## src/rtl/branch_predictor.sv

```systemverilog
// Direct-mapped branch target buffer with saturating direction counters.
// Combinational lookup for fetch, edge-triggered update from execute, and
// combinational mispredict / corrected-PC generation for the hazard unit.
// Optional statistics counters are built when BP_STATS_EN is defined.
module branch_predictor #(
  parameter int unsigned ENTRIES  = 16,
  parameter int unsigned CTR_BITS = 2
) (
  input  logic        CLK,
  input  logic        nRST,
  input  logic [31:0] lk_pc,
  output logic        pred_taken,
  output logic [31:0] pred_target,
  input  logic        upd_en,
  input  logic [31:0] upd_pc,
  input  logic        upd_taken,
  input  logic [31:0] upd_target,
  input  logic        upd_pred_taken,
  input  logic [31:0] upd_pred_target,
  output logic        mispredict,
  output logic [31:0] correct_pc,
  input  logic        inv_all
`ifdef BP_STATS_EN
  ,
  output logic [31:0] stat_lookups,
  output logic [31:0] stat_updates,
  output logic [31:0] stat_mispredicts
`endif
);

  localparam int unsigned IDX      = $clog2(ENTRIES);
  localparam int unsigned TAG_BITS = 30 - IDX;

  localparam logic [CTR_BITS-1:0] CTR_MAX = {CTR_BITS{1'b1}};
  localparam logic [CTR_BITS-1:0] CTR_WT  = CTR_BITS'(1 << (CTR_BITS - 1));
  localparam logic [CTR_BITS-1:0] CTR_WNT = CTR_BITS'((1 << (CTR_BITS - 1)) - 1);

  logic [ENTRIES-1:0]  valid;
  logic [TAG_BITS-1:0] tag_mem    [ENTRIES];
  logic [31:0]         target_mem [ENTRIES];
  logic [CTR_BITS-1:0] ctr_mem    [ENTRIES];

  logic [IDX-1:0]      l_idx;
  logic [TAG_BITS-1:0] l_tag;
  logic                l_hit;
  logic [IDX-1:0]      u_idx;
  logic [TAG_BITS-1:0] u_tag;
  logic                u_hit;
  logic [CTR_BITS-1:0] u_ctr;
  logic                unused_pc_bits;

  assign l_idx = lk_pc[IDX+1:2];
  assign l_tag = lk_pc[31:IDX+2];
  assign u_idx = upd_pc[IDX+1:2];
  assign u_tag = upd_pc[31:IDX+2];
  assign u_ctr = ctr_mem[u_idx];

  // Byte offset within the instruction word plays no part in indexing.
  assign unused_pc_bits = ^{lk_pc[1:0], upd_pc[1:0]};

  // Fetch-side lookup; reads pre-update state of the arrays.
  always_comb begin
    l_hit       = valid[l_idx] && (tag_mem[l_idx] == l_tag);
    pred_taken  = l_hit && ctr_mem[l_idx][CTR_BITS-1];
    pred_target = pred_taken ? target_mem[l_idx] : lk_pc + 32'd4;
  end

  // Execute-side resolution: wrong direction, or taken to a different target.
  always_comb begin
    u_hit      = valid[u_idx] && (tag_mem[u_idx] == u_tag);
    mispredict = upd_en && ((upd_taken != upd_pred_taken) ||
                            (upd_taken && upd_pred_taken && (upd_target != upd_pred_target)));
    correct_pc = upd_taken ? upd_target : upd_pc + 32'd4;
  end

  // Valid bits and direction counters; invalidate beats a same-cycle update.
  always_ff @(posedge CLK or posedge nRST) begin
    if (nRST) begin
      valid <= '0;
      for (int i = 0; i < int'(ENTRIES); i++) ctr_mem[i] <= CTR_WNT;
    end else if (inv_all) begin
      valid <= '0;
    end else if (upd_en) begin
      if (u_hit) begin
        if (upd_taken) begin
          if (u_ctr != CTR_MAX) ctr_mem[u_idx] <= u_ctr + 1'b1;
        end else begin
          if (u_ctr != '0) ctr_mem[u_idx] <= u_ctr - 1'b1;
        end
      end else if (upd_taken) begin
        valid[u_idx]   <= 1'b1;
        ctr_mem[u_idx] <= CTR_WT;
      end
    end
  end

  // Tag and target payload; only meaningful behind a valid bit, so no reset.
  always_ff @(posedge CLK) begin
    if (!nRST && !inv_all && upd_en && upd_taken) begin
      tag_mem[u_idx]    <= u_tag;
      target_mem[u_idx] <= upd_target;
    end
  end

`ifdef BP_STATS_EN
  // Free-running activity counters, untouched by inv_all.
  always_ff @(posedge CLK or posedge nRST) begin
    if (nRST) begin
      stat_lookups     <= '0;
      stat_updates     <= '0;
      stat_mispredicts <= '0;
    end else begin
      stat_lookups <= stat_lookups + 32'd1;
      if (upd_en)     stat_updates     <= stat_updates + 32'd1;
      if (mispredict) stat_mispredicts <= stat_mispredicts + 32'd1;
    end
  end
`endif

endmodule

```

## config.mk

```make
export PLATFORM = ihp-sg13g2
export DESIGN_NAME = branch_predictor
export DESIGN_NICKNAME = d
export VERILOG_FILES = /design/src/rtl/branch_predictor.sv
export SDC_FILE = /design/constraint.sdc
export NUM_CORES = 1
export LEC_CHECK = 0
export BUFFER_PORTS_ARGS = -buffer_cell sg13g2_buf_4
export CORE_MARGIN = 24
export CORE_UTILIZATION = 40
export CTS_CLUSTER_DIAMETER = 40
export DETAILED_ROUTE_END_ITERATION = 7
export GPL_TIMING_DRIVEN = 0
export PLACE_DENSITY_LB_ADDON = 0.15
export SLEW_MARGIN = 20
export SYNTH_ARGS = -nofsm -noshare
export SYNTH_HDL_FRONTEND = slang
export SYNTH_SLANG_ARGS = --single-unit
```

## constraint.sdc

```tcl
create_clock -name CLK -period 2.8 [get_ports CLK]
set_clock_uncertainty 0.05 [all_clocks]
set_input_delay 0.28 -clock CLK [delete_from_list [all_inputs] [get_ports CLK]]
set_output_delay 0.28 -clock CLK [all_outputs]
set_load 0.01 [all_outputs]
```

[After elaboration in Yosys (flattened, before gate mapping)]
Memories as Yosys holds them, arrays and structs flattened.
Cells that the tools add are included.
Operators by class
  $add $sub $neg: 4
  magnitude comparators: 6
  equal/unequal tests: 7
  muxes and demuxes: 29
  bitwise operators: 7
  reduce and logical (&&, ||, !) cells: 21
Operator list (number)
  32-bit two-way mux: 7
  32-bit by 3-bit adder with 32-bit output, second input constant: 2
  32-bit bitwise mux: 2
  16-bit two-way mux: 4
  26-bit == test: 2
  32-bit != test: 1
  16-bit bitwise OR: 2
  16-bit bitwise AND: 1
  2-bit binary-select mux with 4-bit select: 2
  16-bit inverter: 1
  1-bit logical AND: 11
  5-bit greater-or-equal comparator, second input constant: 2
  4-bit by 5-bit less-than comparator with 1-bit output, second input constant: 2
  2-bit two-way mux: 5
  4-bit inverter with 5-bit output: 2
  2-bit nonzero test: 5
  1-bit binary-select mux with 4-bit select: 2
  2-bit demux with 4-bit select: 1
  5-bit by 1-bit less-than comparator with 1-bit output, second input constant: 1
  1-bit two-way mux: 5
  5-bit AND reduction: 1
  1-bit demux with 4-bit select: 1
  4-bit by 1-bit greater-or-equal comparator with 1-bit output, second input constant: 1
  2-bit != test, second input constant: 2
  8 further kinds: 9
Storage, ports and cells
  bits in registers: 48
  memory bits (writable): 928
  input port bits: 134
  output and inout bits: 66
  logic and storage cells: 93
  memories kept: 2
Memory list
  target_mem: words 16, width 32, rd ports 1, clocked after Yosys merged registers in 0, write ports 1, RTL line 40  | logic [31:0] target_mem [ENTRIES];
  tag_mem: words 16, width 26, rd ports 2, clocked after Yosys merged registers in 0, write ports 1, RTL line 39  | logic [TAG_BITS-1:0] tag_mem [ENTRIES];

[Depth between registers and ports, before layout]
Gate-level depths: netlist (run 1).
  depth in word-level cells: 9
  mapped depth: 18
  depth with buffers taken out: 10

[Least setup slack after synthesis (run 1)]
OpenSTA, ideal clock, no wires.
  kind: input-to-output
  start point: in upd_pc[4]
  end point: out correct_pc[31]
  data arrival time: 2302 ps
  required time: 2470 ps
  slack: 168 ps
  cell stages on the path: 17
  buffers on the path: 7
  cell sequence: buf_4 -> and4_1 -> buf_4 -> and4_1 -> buf_4 -> and4_1 -> buf_2 -> and4_1 -> buf_8 -> and4_1 -> buf_4 -> and4_1 -> buf_4 -> and4_1 -> nand2_1 -> xnor2_1 -> o21ai_1
Between the ends
  cells in the longest elaborated chain, start to end: 2
Ends and longest elaborated chain
  from (decl): RTL line 15  | input logic [31:0] upd_pc,
  32-bit by 3-bit adder with 32-bit output: RTL line 73  | correct_pc = upd_taken ? upd_target : upd_pc + 32'd4;
  32-bit two-way mux: RTL line 73
  to (decl): RTL line 21  | output logic [31:0] correct_pc,
No other way between the ends.

[Worst setup path after layout (run 1)]
Ends and elaborated chain as after synthesis.

==> flow_summary.json, run 1 <==
{
  "run_status": "finished, violations left",
  "violations": "fanout limit, setup timing",
  "dp.cells": 5158,
  "antenna_found_initial": 1,
  "cts_tree": "built",
  "netlist_top_cells_area": "dfrbpq_1 52%, mux2_1 17%, mux4_1 16%, nand2_1 2.2%, o21ai_1 2.2%",
  "drt-total-wl_um": 306000,
  "fin_cells": 5726,
  "routedWlPerCell_um": 53.4,
  "crit_path_end": "correct_pc[31]",
  "start_kind": "primary input",
  "yosysTopAreaCell": "dfrbpq_1",
  "finalHoldViolCount": 0,
  "insertion_delay_ns": 0.44,
  "rsz0062_at_grt": "yes",
  "finalCritPeriodShare": 1.06,
  "r2r-start": "tag_mem[7][2]",
  "layout_commonest_cell": "dfrbpq_1",
  "ioPinCount": 200,
  "synth_ff_type": "dfrbpq_1",
  "ant_nets": 0,
  "synth_comb_area_leader": "multiplexers",
  "netlist_instances": 3749,
  "cts_root_buf": "buf_16",
  "p_per_area_nw_per_um2": 403,
  "grt_usage": 0.138,
  "row_count": 126,
  "max_slew_margin": 0.760,
  "vias": 38337,
  "cp_data_required_time_ns": 2.47,
  "dp_hpwl_um": 241000,
  "synth-simple-area-share": 0.0546,
  "cts_num_sinks": 976,
  "die_h_um": 530,
  "reg2reg_depth": 15,
  "criticalPathCategory": "primary input to output port",
  "synth_compound_area_frac": 0.0299,
  "cp.arrival_ns": 2.65,
  "grt_first_pass_wirelength_um": 402000,
  "htreeDepth": 6,
  "nFillCells": 11526,
  "synth_top_area_frac": 0.516,
  "drv_slew": 0,
  "setup_ws_ns": -0.182,
  "ir_drop_mv": 13.9,
  "crit_fanout": 2,
  "utilization": 0.547,
  "yosysWarnings": 1,
  "fanout_violations": 1,
  "drive_above_1_share": 0.177,
  "period_minus_slack_ns": 2.98,
  "core_area_sq_um": 229000,
  "dp_slack_ns": -3.38,
  "antenna_cells": 0,
  "clk_transition_reported_paths_ns": 0.02,
  "initial_core_util": 0.404,
  "grt_pass1_vias": 38827,
  "port_buffers": 118,
  "synth.ff_latch_count": 976,
  "layout_common_cells": "951 x dfrbpq_1, 928 x tiehi, 873 x mux2_1, 480 x buf_1, 389 x mux4_1",
  "drv_cap": 0,
  "p_total_mw": 50.6,
  "rrSetupSlack_ns": 0.20,
  "cp-startpoint": "upd_pc[4]",
  "num-nets-final": 5691,
  "routed_via_density": 6.70,
  "fmax_ghz": 0.335,
  "end_kind": "output port",
  "dr.pass1.iters": 5,
  "worst_slew_pin_slew_ns": 0.603,
  "ys_seq_area_frac": 0.516,
  "drc_errors": 0,
  "die-area_sq_um": 280000,
  "setup_viol": 36,
  "grt.overflow.total": 0,
  "fp.dieW_um": 530,
  "p_leak_nw": 7620,
  "grt_max_degree": 17,
  "r2r-end": "ctr_mem[10]",
  "gp_congestion": 0.578,
  "ys_types": 35,
  "clockBufferDepth": 4,
  "nWellTaps": 0,
  "synth_mux_area_frac": 0.332,
  "syn_area_sq_um": 92700,
  "initialDrtViolationCount": 3277,
  "cts_made_buffers": 317,
  "syn_avg_cell_area_sq_um": 24.7,
  "hold_path_class": "primary input to flip-flop",
  "syn_to_final_growth_pct": 35.4,
  "synthXorXnorAreaFrac": 0.0196
}
## repair_timing
| item | in CTS | in global routing |
|---|---|---|
| hold buffers | 15 | 1 |
| resized for setup | 509 | 111 |
| endpoints found under the setup margin | 973 | 155 |
| hold endpoints to repair | 23 | 1 |
| pin swaps | 37 | 42 |
| setup buffers | 51 | 29 |
## metal layers
metal / global-route usage / wire length (um)
Metal2: 0.307 / 143000
Metal3: 0.233 / 142000
Metal4: 0.0125 / 16700
Metal5: 0.00576 / 4160
## synth_stat cells (all sizes together), types with 24 or more instances
| library cell | n |
|---|---|
| mux4 | 389 |
| nor2 | 55 |
| xnor2 | 104 |
| nor3 | 26 |
| nand2 | 280 |
| mux2 | 881 |
| dfrbpq | 976 |
| nand3 | 68 |
| nand4 | 39 |
| inv | 51 |
| a22oi | 24 |
| nand2b | 56 |
| buf | 435 |
| a21oi | 34 |
| o21ai | 222 |
## state kept, by name, summed over array words and instances (netlist names)
register	cells
ctr_mem	32
target_mem	512
valid	16
tag_mem	416
## critical path, cell delays in order
cell     delay (ns)
buf_16         0.05
and4_2         0.21
and4_1         0.17
buf_8          0.09
and4_2         0.20
and4_1         0.20
and4_1         0.18
and4_2         0.22
and4_1         0.20
nand2_2        0.07
xnor2_1        0.20
o21ai_1        0.38
buf_4          0.21
## how the worst min path moves through the flow
stage | startpoint | endpoint | slack [ns] | depth (start not counted)
after floorplan | valid[1] | valid[1] | 0.22 | 2
after global placement | tag_mem[5][3] | tag_mem[5][3] | 0.23 | 2
after detailed placement | valid[12] | valid[12] | 0.24 | 2
after CTS | upd_target[26] | target_mem[12][26] | 0.001 | 2
after global routing | upd_target[25] | target_mem[12][25] | 0.01 | 2
final | upd_pc[6] | tag_mem[2][0] | 0.13 | 3
## where the power goes
| part | total (mW) | switching (mW) | internal (mW) |
|---|---|---|---|
| logic | 3.68 | 1.73 | 1.94 |
| clock network | 26.0 | 6.86 | 19.2 |
| registers | 20.9 | 0.481 | 20.4 |
| total | 50.6 | 9.07 | 41.5 |
## area by class of cell
class | count | area, sq um | area share
Tie cell | 928 | 6740 | 0.0536
Timing Repair Buffer | 568 | 7590 | 0.0605
Clock buffer | 389 | 16700 | 0.133
Sequential cell | 976 | 47900 | 0.381
Buffer | 429 | 5060 | 0.0403
Multi-Input combinational cell | 2286 | 40600 | 0.324
Clock inverter | 99 | 671 | 0.00535
Inverter | 51 | 298 | 0.00237
## cell families after synthesis
group / count (synthesis)
simple gates: 598
flops: 976
compound gates: 293
other cells: 1
xor+xnor: 125
mux: 1270
buf+inv: 486
## through the flow
stage / setup TNS [ns] / hold slack [ns] / area (sq um)
6_report: -0.570 / 0.127 / 126000
4_1_cts: -4.09 / 0.00138 / 125000
3_5_place_dp: -2456.79 / 0.237 / 104000
5_1_grt: -2.33 / 0.0105 / 126000
3_3_place_gp: -421.10 / 0.232 / 101000
2_1_floorplan: 0 / 0.221 / 99500
No activity file was read; power rests on OpenSTA's default activity.
==> inputs of run 2 (changes only) <==
--- a/config.mk
+++ b/config.mk
@@ -7,7 +7,7 @@
 export LEC_CHECK = 0
 export BUFFER_PORTS_ARGS = -buffer_cell sg13g2_buf_4
 export CORE_MARGIN = 24
-export CORE_UTILIZATION = 40
+export CORE_UTILIZATION = 30
 export CTS_CLUSTER_DIAMETER = 40
 export DETAILED_ROUTE_END_ITERATION = 7
 export GPL_TIMING_DRIVEN = 0
==> flow_summary.json, run 2 (same netlist as run 1, synthesis figures left out) <==
{
  "routed_via_density": 6.55,
  "syn_to_final_growth_pct": 37.2,
  "grt_usage": 0.115,
  "combPwrFrac": 0.071,
  "initial_core_util": 0.302,
  "dr.pass1.iters": 5,
  "r2r-start": "tag_mem[3][13]",
  "dp_slack_ns": -3.68,
  "cts_root_buf": "buf_16",
  "grt_pass1_vias": 38809,
  "grt_max_degree": 17,
  "p_per_area_nw_per_um2": 415,
  "whs_ns": 0.113,
  "violations": "fanout limit, setup timing",
  "p_total_mw": 52.8,
  "p_sw_mw": 9.57,
  "drv_cap": 0,
  "setup_ws_ns": -0.429,
  "largest_register_ffs": 512,
  "reg2reg_depth": 15,
  "crit_chain": "buf_16 > buf_4 > buf_8 > buf_8 > buf_8 > buf_8 > o21ai_1 > xnor2_1 > nand4_1 > or4_1 > buf_8 > buf_16 > buf_16 > mux2_2 > buf_8",
  "cp.arrival_ns": 2.90,
  "rrSetupSlack_ns": 0.17,
  "cts_made_buffers": 348,
  "cts_num_sinks": 976,
  "cp_slowest_cell": "o21ai_1",
  "port_buffers": 118,
  "dp.cells": 5158,
  "drive_above_1_share": 0.181,
  "grt_first_pass_wirelength_um": 429000,
  "seq_power_share": 0.396,
  "clockBufferDepth": 4,
  "intPower_mw": 43.3,
  "antenna_found_initial": 10,
  "gp_congestion": 0.557,
  "grt.overflow.total": 0,
  "min_to": "tag_mem[15][4]",
  "die-area_sq_um": 365000,
  "hold_path_class": "primary input to flip-flop",
  "nWellTaps": 0,
  "start_kind": "primary input",
  "fanout_violations": 2,
  "row_count": 146,
  "fin_cells": 5797,
  "fmax_ghz": 0.310,
  "nFillCells": 17768,
  "num-nets-final": 5724,
  "setup_viol": 68,
  "r2r-end": "valid[11]",
  "ant_nets": 0,
  "placed_area_sq_um": 104000,
  "core_area_sq_um": 307000,
  "max_slew_margin": 0.678,
  "p_leak_nw": 12300,
  "finalHoldViolCount": 0,
  "fp.dieW_um": 604,
  "drt-total-wl_um": 333000,
  "reg_top3": "target_mem (512), tag_mem (416), ctr_mem (32)",
  "switching_share": 0.181,
  "largest_register": "target_mem",
  "worst_slew_pin_slew_ns": 0.807,
  "routedWlPerCell_um": 57.4,
  "criticalPathCategory": "primary input to output port",
  "clockPowerShare": 0.533,
  "clk_transition_reported_paths_ns": 0.02,
  "vias": 37965,
  "dp_hpwl_um": 262000,
  "holdPathStages": 3,
  "crit_fanout": 14,
  "htreeDepth": 6,
  "utilization": 0.415,
  "cp-startpoint": "lk_pc[5]",
  "initialDrtViolationCount": 3079,
  "layout_common_cells": "973 x dfrbpq_1, 928 x tiehi, 871 x mux2_1, 480 x buf_1, 424 x buf_16",
  "drv_slew": 0,
  "rsz0062_at_grt": "yes",
  "min-delay-start": "upd_pc[10]",
  "crit_path_frequent_cell": "buf_8",
  "end_kind": "output port",
  "ir_drop_mv": 10.6,
  "cp_data_required_time_ns": 2.47,
  "cp_num_buf_inv": 10,
  "cpPeakStageDelay_ns": 0.64,
  "crit_family": "buffers and inverters",
  "postLayoutCellArea_sq_um": 127000,
  "ioPinCount": 200,
  "tns_ns": -13.62,
  "die_h_um": 604,
  "run_status": "finished, violations left",
  "finalCritPeriodShare": 1.15,
  "cts_tree": "built",
  "layout_commonest_cell": "dfrbpq_1",
  "period_minus_slack_ns": 3.23,
  "drc_errors": 0,
  "insertion_delay_ns": 0.45
}
-- run 2: timing repair --
action / in CTS / in global routing
endpoints found under the hold margin: 22 / 0
pin swaps: 31 / 35
endpoints found under the setup margin: 985 / 228
setup buffers: 41 / 35
hold buffers: 15 / 0
gates resized for setup: 495 / 101
-- run 2: layout make-up --
cell class                      instances  area (sq um)  share of cell area
Antenna cell                            6          32.7            0.000257
Clock inverter                        134           875             0.00687
Multi-Input combinational cell       2286         40700               0.319
Sequential cell                       976         47800               0.376
Clock buffer                          417         18200               0.143
Inverter                               51           296             0.00232
Buffer                                427          4930              0.0387
Tie cell                              928          6740              0.0529
Timing Repair Buffer                  572          7740              0.0608
-- run 2: power groups by stage --
stage | Sequential (mW) | Clock [mW] | Combinational (mW)
floorplan | 20.8 | 0 | 2.29
global placement | 21.0 | 0 | 3.32
detailed placement | 21.0 | 0 | 3.49
CTS | 20.9 | 28.1 | 3.63
global route | 21.0 | 28.9 | 3.95
finish | 20.9 | 28.2 | 3.74
-- run 2: metal layers --
metal | up-vias | wire, um | global-route usage
Metal5 | - | 1830 | 0.00129
Metal1 | 17984 | - | -
Metal3 | 1286 | 159000 | 0.201
Metal4 | 100 | 16700 | 0.00905
Metal2 | 18595 | 156000 | 0.253
-- run 2: worst reg2reg max path, stage by stage, from the launching register on --
cell and delay, ns:
dfrbpq_1 0.19, mux4_1 0.21, mux4_1 0.21, xnor2_1 0.22, a221oi_1 0.29, nand4_1 0.26
a21oi_2 0.15, buf_8 0.11, buf_1 0.08, and2_1 0.09, a21oi_1 0.06, buf_2 0.13
buf_2 0.12, buf_1 0.17, a21oi_1 0.12, nor2_1 0.05
-- run 2: worst max-delay path by stage --
stage	to	slack, ns	cells past startpoint
2_1_floorplan	correct_pc[31]	0.17	17
5_1_grt	pred_target[3]	-0.49	12
3_3_place_gp	pred_target[4]	-1.64	11
4_1_cts	correct_pc[31]	-0.36	16
6_report	pred_target[4]	-0.43	15
3_5_place_dp	tag_mem[7][9]	-3.68	22
==> inputs of run 3 (changes only) <==
--- a/config.mk
+++ b/config.mk
@@ -12,7 +12,9 @@
 export DETAILED_ROUTE_END_ITERATION = 7
 export GPL_TIMING_DRIVEN = 0
 export PLACE_DENSITY_LB_ADDON = 0.15
+export SETUP_SLACK_MARGIN = 0.3
 export SLEW_MARGIN = 20
 export SYNTH_ARGS = -nofsm -noshare
 export SYNTH_HDL_FRONTEND = slang
 export SYNTH_SLANG_ARGS = --single-unit
+export TNS_END_PERCENT = 100
==> flow_summary.json, run 3 (same netlist as run 1, synthesis figures left out) <==
{
  "ioPinCount": 200,
  "rrSetupSlack_ns": 0.18,
  "utilization": 0.419,
  "reg_top3": "target_mem (512), tag_mem (416), ctr_mem (32)",
  "cts_root_buf": "buf_16",
  "crit_fanout": 8,
  "vias": 37976,
  "finalCritPeriodShare": 1.12,
  "violations": "fanout limit, setup timing",
  "p_total_mw": 50.3,
  "core_area_sq_um": 307000,
  "grt_first_pass_wirelength_um": 427000,
  "gp_congestion": 0.549,
  "p_per_area_nw_per_um2": 392,
  "cp_num_buf_inv": 17,
  "cp-startpoint": "upd_pc[2]",
  "fmax_ghz": 0.320,
  "max_slew_margin": 0.691,
  "worst_slew_pin_slew_ns": 0.774,
  "seq_power_share": 0.416,
  "tns_ns": -17.94,
  "nWellTaps": 0,
  "port_buffers": 118,
  "crit_family": "buffers and inverters",
  "combPwrFrac": 0.077,
  "clockBufferDepth": 4,
  "setup_viol": 87,
  "initial_core_util": 0.302,
  "r2r-start": "tag_mem[14][13]",
  "antenna_cells": 0,
  "largest_register": "target_mem",
  "cts_num_sinks": 976,
  "reg2reg_depth": 15,
  "dp_hpwl_um": 262000,
  "cts_tree": "built",
  "grt.overflow.total": 0,
  "grt_pass1_vias": 38941,
  "cp_slowest_cell": "nand4_1",
  "clockPowerShare": 0.508,
  "die-area_sq_um": 365000,
  "rsz0062_at_grt": "yes",
  "antenna_found_initial": 10,
  "run_status": "finished, violations left",
  "end_kind": "flip-flop",
  "criticalPathCategory": "primary input to flip-flop",
  "layout_commonest_cell": "dfrbpq_1",
  "setup_ws_ns": -0.325,
  "finalHoldViolCount": 0,
  "period_minus_slack_ns": 3.12,
  "initialDrtViolationCount": 2860,
  "routedWlPerCell_um": 57.1,
  "drc_errors": 0,
  "hold_path_class": "primary input to flip-flop",
  "layout_common_cells": "957 x dfrbpq_1, 928 x tiehi, 875 x mux2_1, 447 x buf_1, 431 x buf_16",
  "syn_to_final_growth_pct": 38.6,
  "r2r-end": "ctr_mem[14]",
  "switching_share": 0.183,
  "drv_slew": 0,
  "grt_usage": 0.114,
  "crit_path_frequent_cell": "buf_16",
  "fanout_violations": 1,
  "start_kind": "primary input",
  "cp.arrival_ns": 3.38,
  "clk_transition_reported_paths_ns": 0.02,
  "crit_cells": 27,
  "drt-total-wl_um": 331000,
  "grt_max_degree": 17,
  "row_count": 146,
  "cpPeakStageDelay_ns": 0.27,
  "htreeDepth": 6,
  "crit_path_end": "ctr_mem[14]",
  "insertion_delay_ns": 0.44,
  "drive_above_1_share": 0.193,
  "cts_made_buffers": 329,
  "intPower_mw": 41.1,
  "drv_cap": 0,
  "ir_drop_mv": 14.4,
  "ant_nets": 0,
  "fp.dieW_um": 604,
  "multiInputGateArea_sq_um": 40700,
  "num-nets-final": 5767,
  "routed_via_density": 6.55,
  "cp_data_required_time_ns": 3.06,
  "p_sw_mw": 9.20,
  "nFillCells": 17654,
  "largest_register_ffs": 512,
  "seq_area_sq_um": 47800,
  "dr.pass1.iters": 5,
  "die_h_um": 604,
  "p_leak_nw": 12300
}
## run 3: changes by cell type in the layout (fill, tap and decap cells not counted), sizes merged
cell	previous run	this run
buf	1401	1416
inv	185	181
antennanp	6	0
## run 3: through the flow
| step | std cells | worst slack (ns) | hold WS, ns | instance area (sq um) |
|---|---|---|---|---|
| 2_1_floorplan | 4676 | 0.303 | 0.221 | 99500 |
| 3_3_place_gp | 4794 | -1.52 | 0.232 | 101000 |
| 3_5_place_dp | 5157 | -3.60 | 0.237 | 104000 |
| 4_1_cts | 5734 | -0.229 | 0.0301 | 126000 |
| 5_1_grt | 5802 | -0.333 | 0.0428 | 129000 |
| 6_report | 5802 | -0.325 | 0.137 | 129000 |
## run 3: tightest hold or removal path, stage by stage
cell and delay (ns):
buf_1 0.07, buf_1 0.10, mux2_1 0.12
## run 3: layer usage
metal / wire, um / up-vias / share of wire / track usage
Metal5: 3550 / - / 0.011 / 0.00362
Metal4: 15400 / 89 / 0.047 / 0.00945
Metal1: - / 18069 / - / -
Metal2: 157000 / 18610 / 0.47 / 0.251
Metal3: 156000 / 1208 / 0.47 / 0.196
## run 3: cell type report
| class | count | area share |
|---|---|---|
| flip-flops and latches | 976 | 0.372 |
| multi-input cells | 2286 | 0.317 |
| clock buffers | 370 | 0.126 |
| repair buffers | 626 | 0.0763 |
| tie cells | 928 | 0.0524 |
| plain buffers | 435 | 0.0472 |
| clock inverters | 130 | 0.00675 |
| inverters | 51 | 0.00233 |
## run 3: worst min-delay path by stage
stage / startpoint / end / slack, ns / cells past startpoint
floorplan: valid[1] / valid[1] / 0.22 / 2
global placement: tag_mem[10][19] / tag_mem[10][19] / 0.23 / 2
detailed placement: tag_mem[12][2] / tag_mem[12][2] / 0.24 / 2
CTS: upd_pc[18] / tag_mem[11][12] / 0.03 / 2
global route: upd_pc[26] / tag_mem[13][20] / 0.04 / 2
finish: upd_pc[10] / tag_mem[3][4] / 0.14 / 3
## run 3: power groups by stage
stage               combinational, mW  sequential [mW]  clock, mW
finish                           3.86             20.9       25.6
global placement                 3.33             21.0          0
CTS                              3.72             20.9       25.5
global route                     4.06             21.0       26.2
detailed placement               3.49             21.0          0
floorplan                        2.30             20.8          0
## run 3: repair_timing
item / CTS / global route
setup buffers: 62 / 68
endpoints found under the setup margin: 990 / 248
endpoints found under the hold margin: 23 / 0
pin swaps: 56 / 61
hold buffers: 15 / 0
gates cloned: 0 / 0
resized for setup: 619 / 318
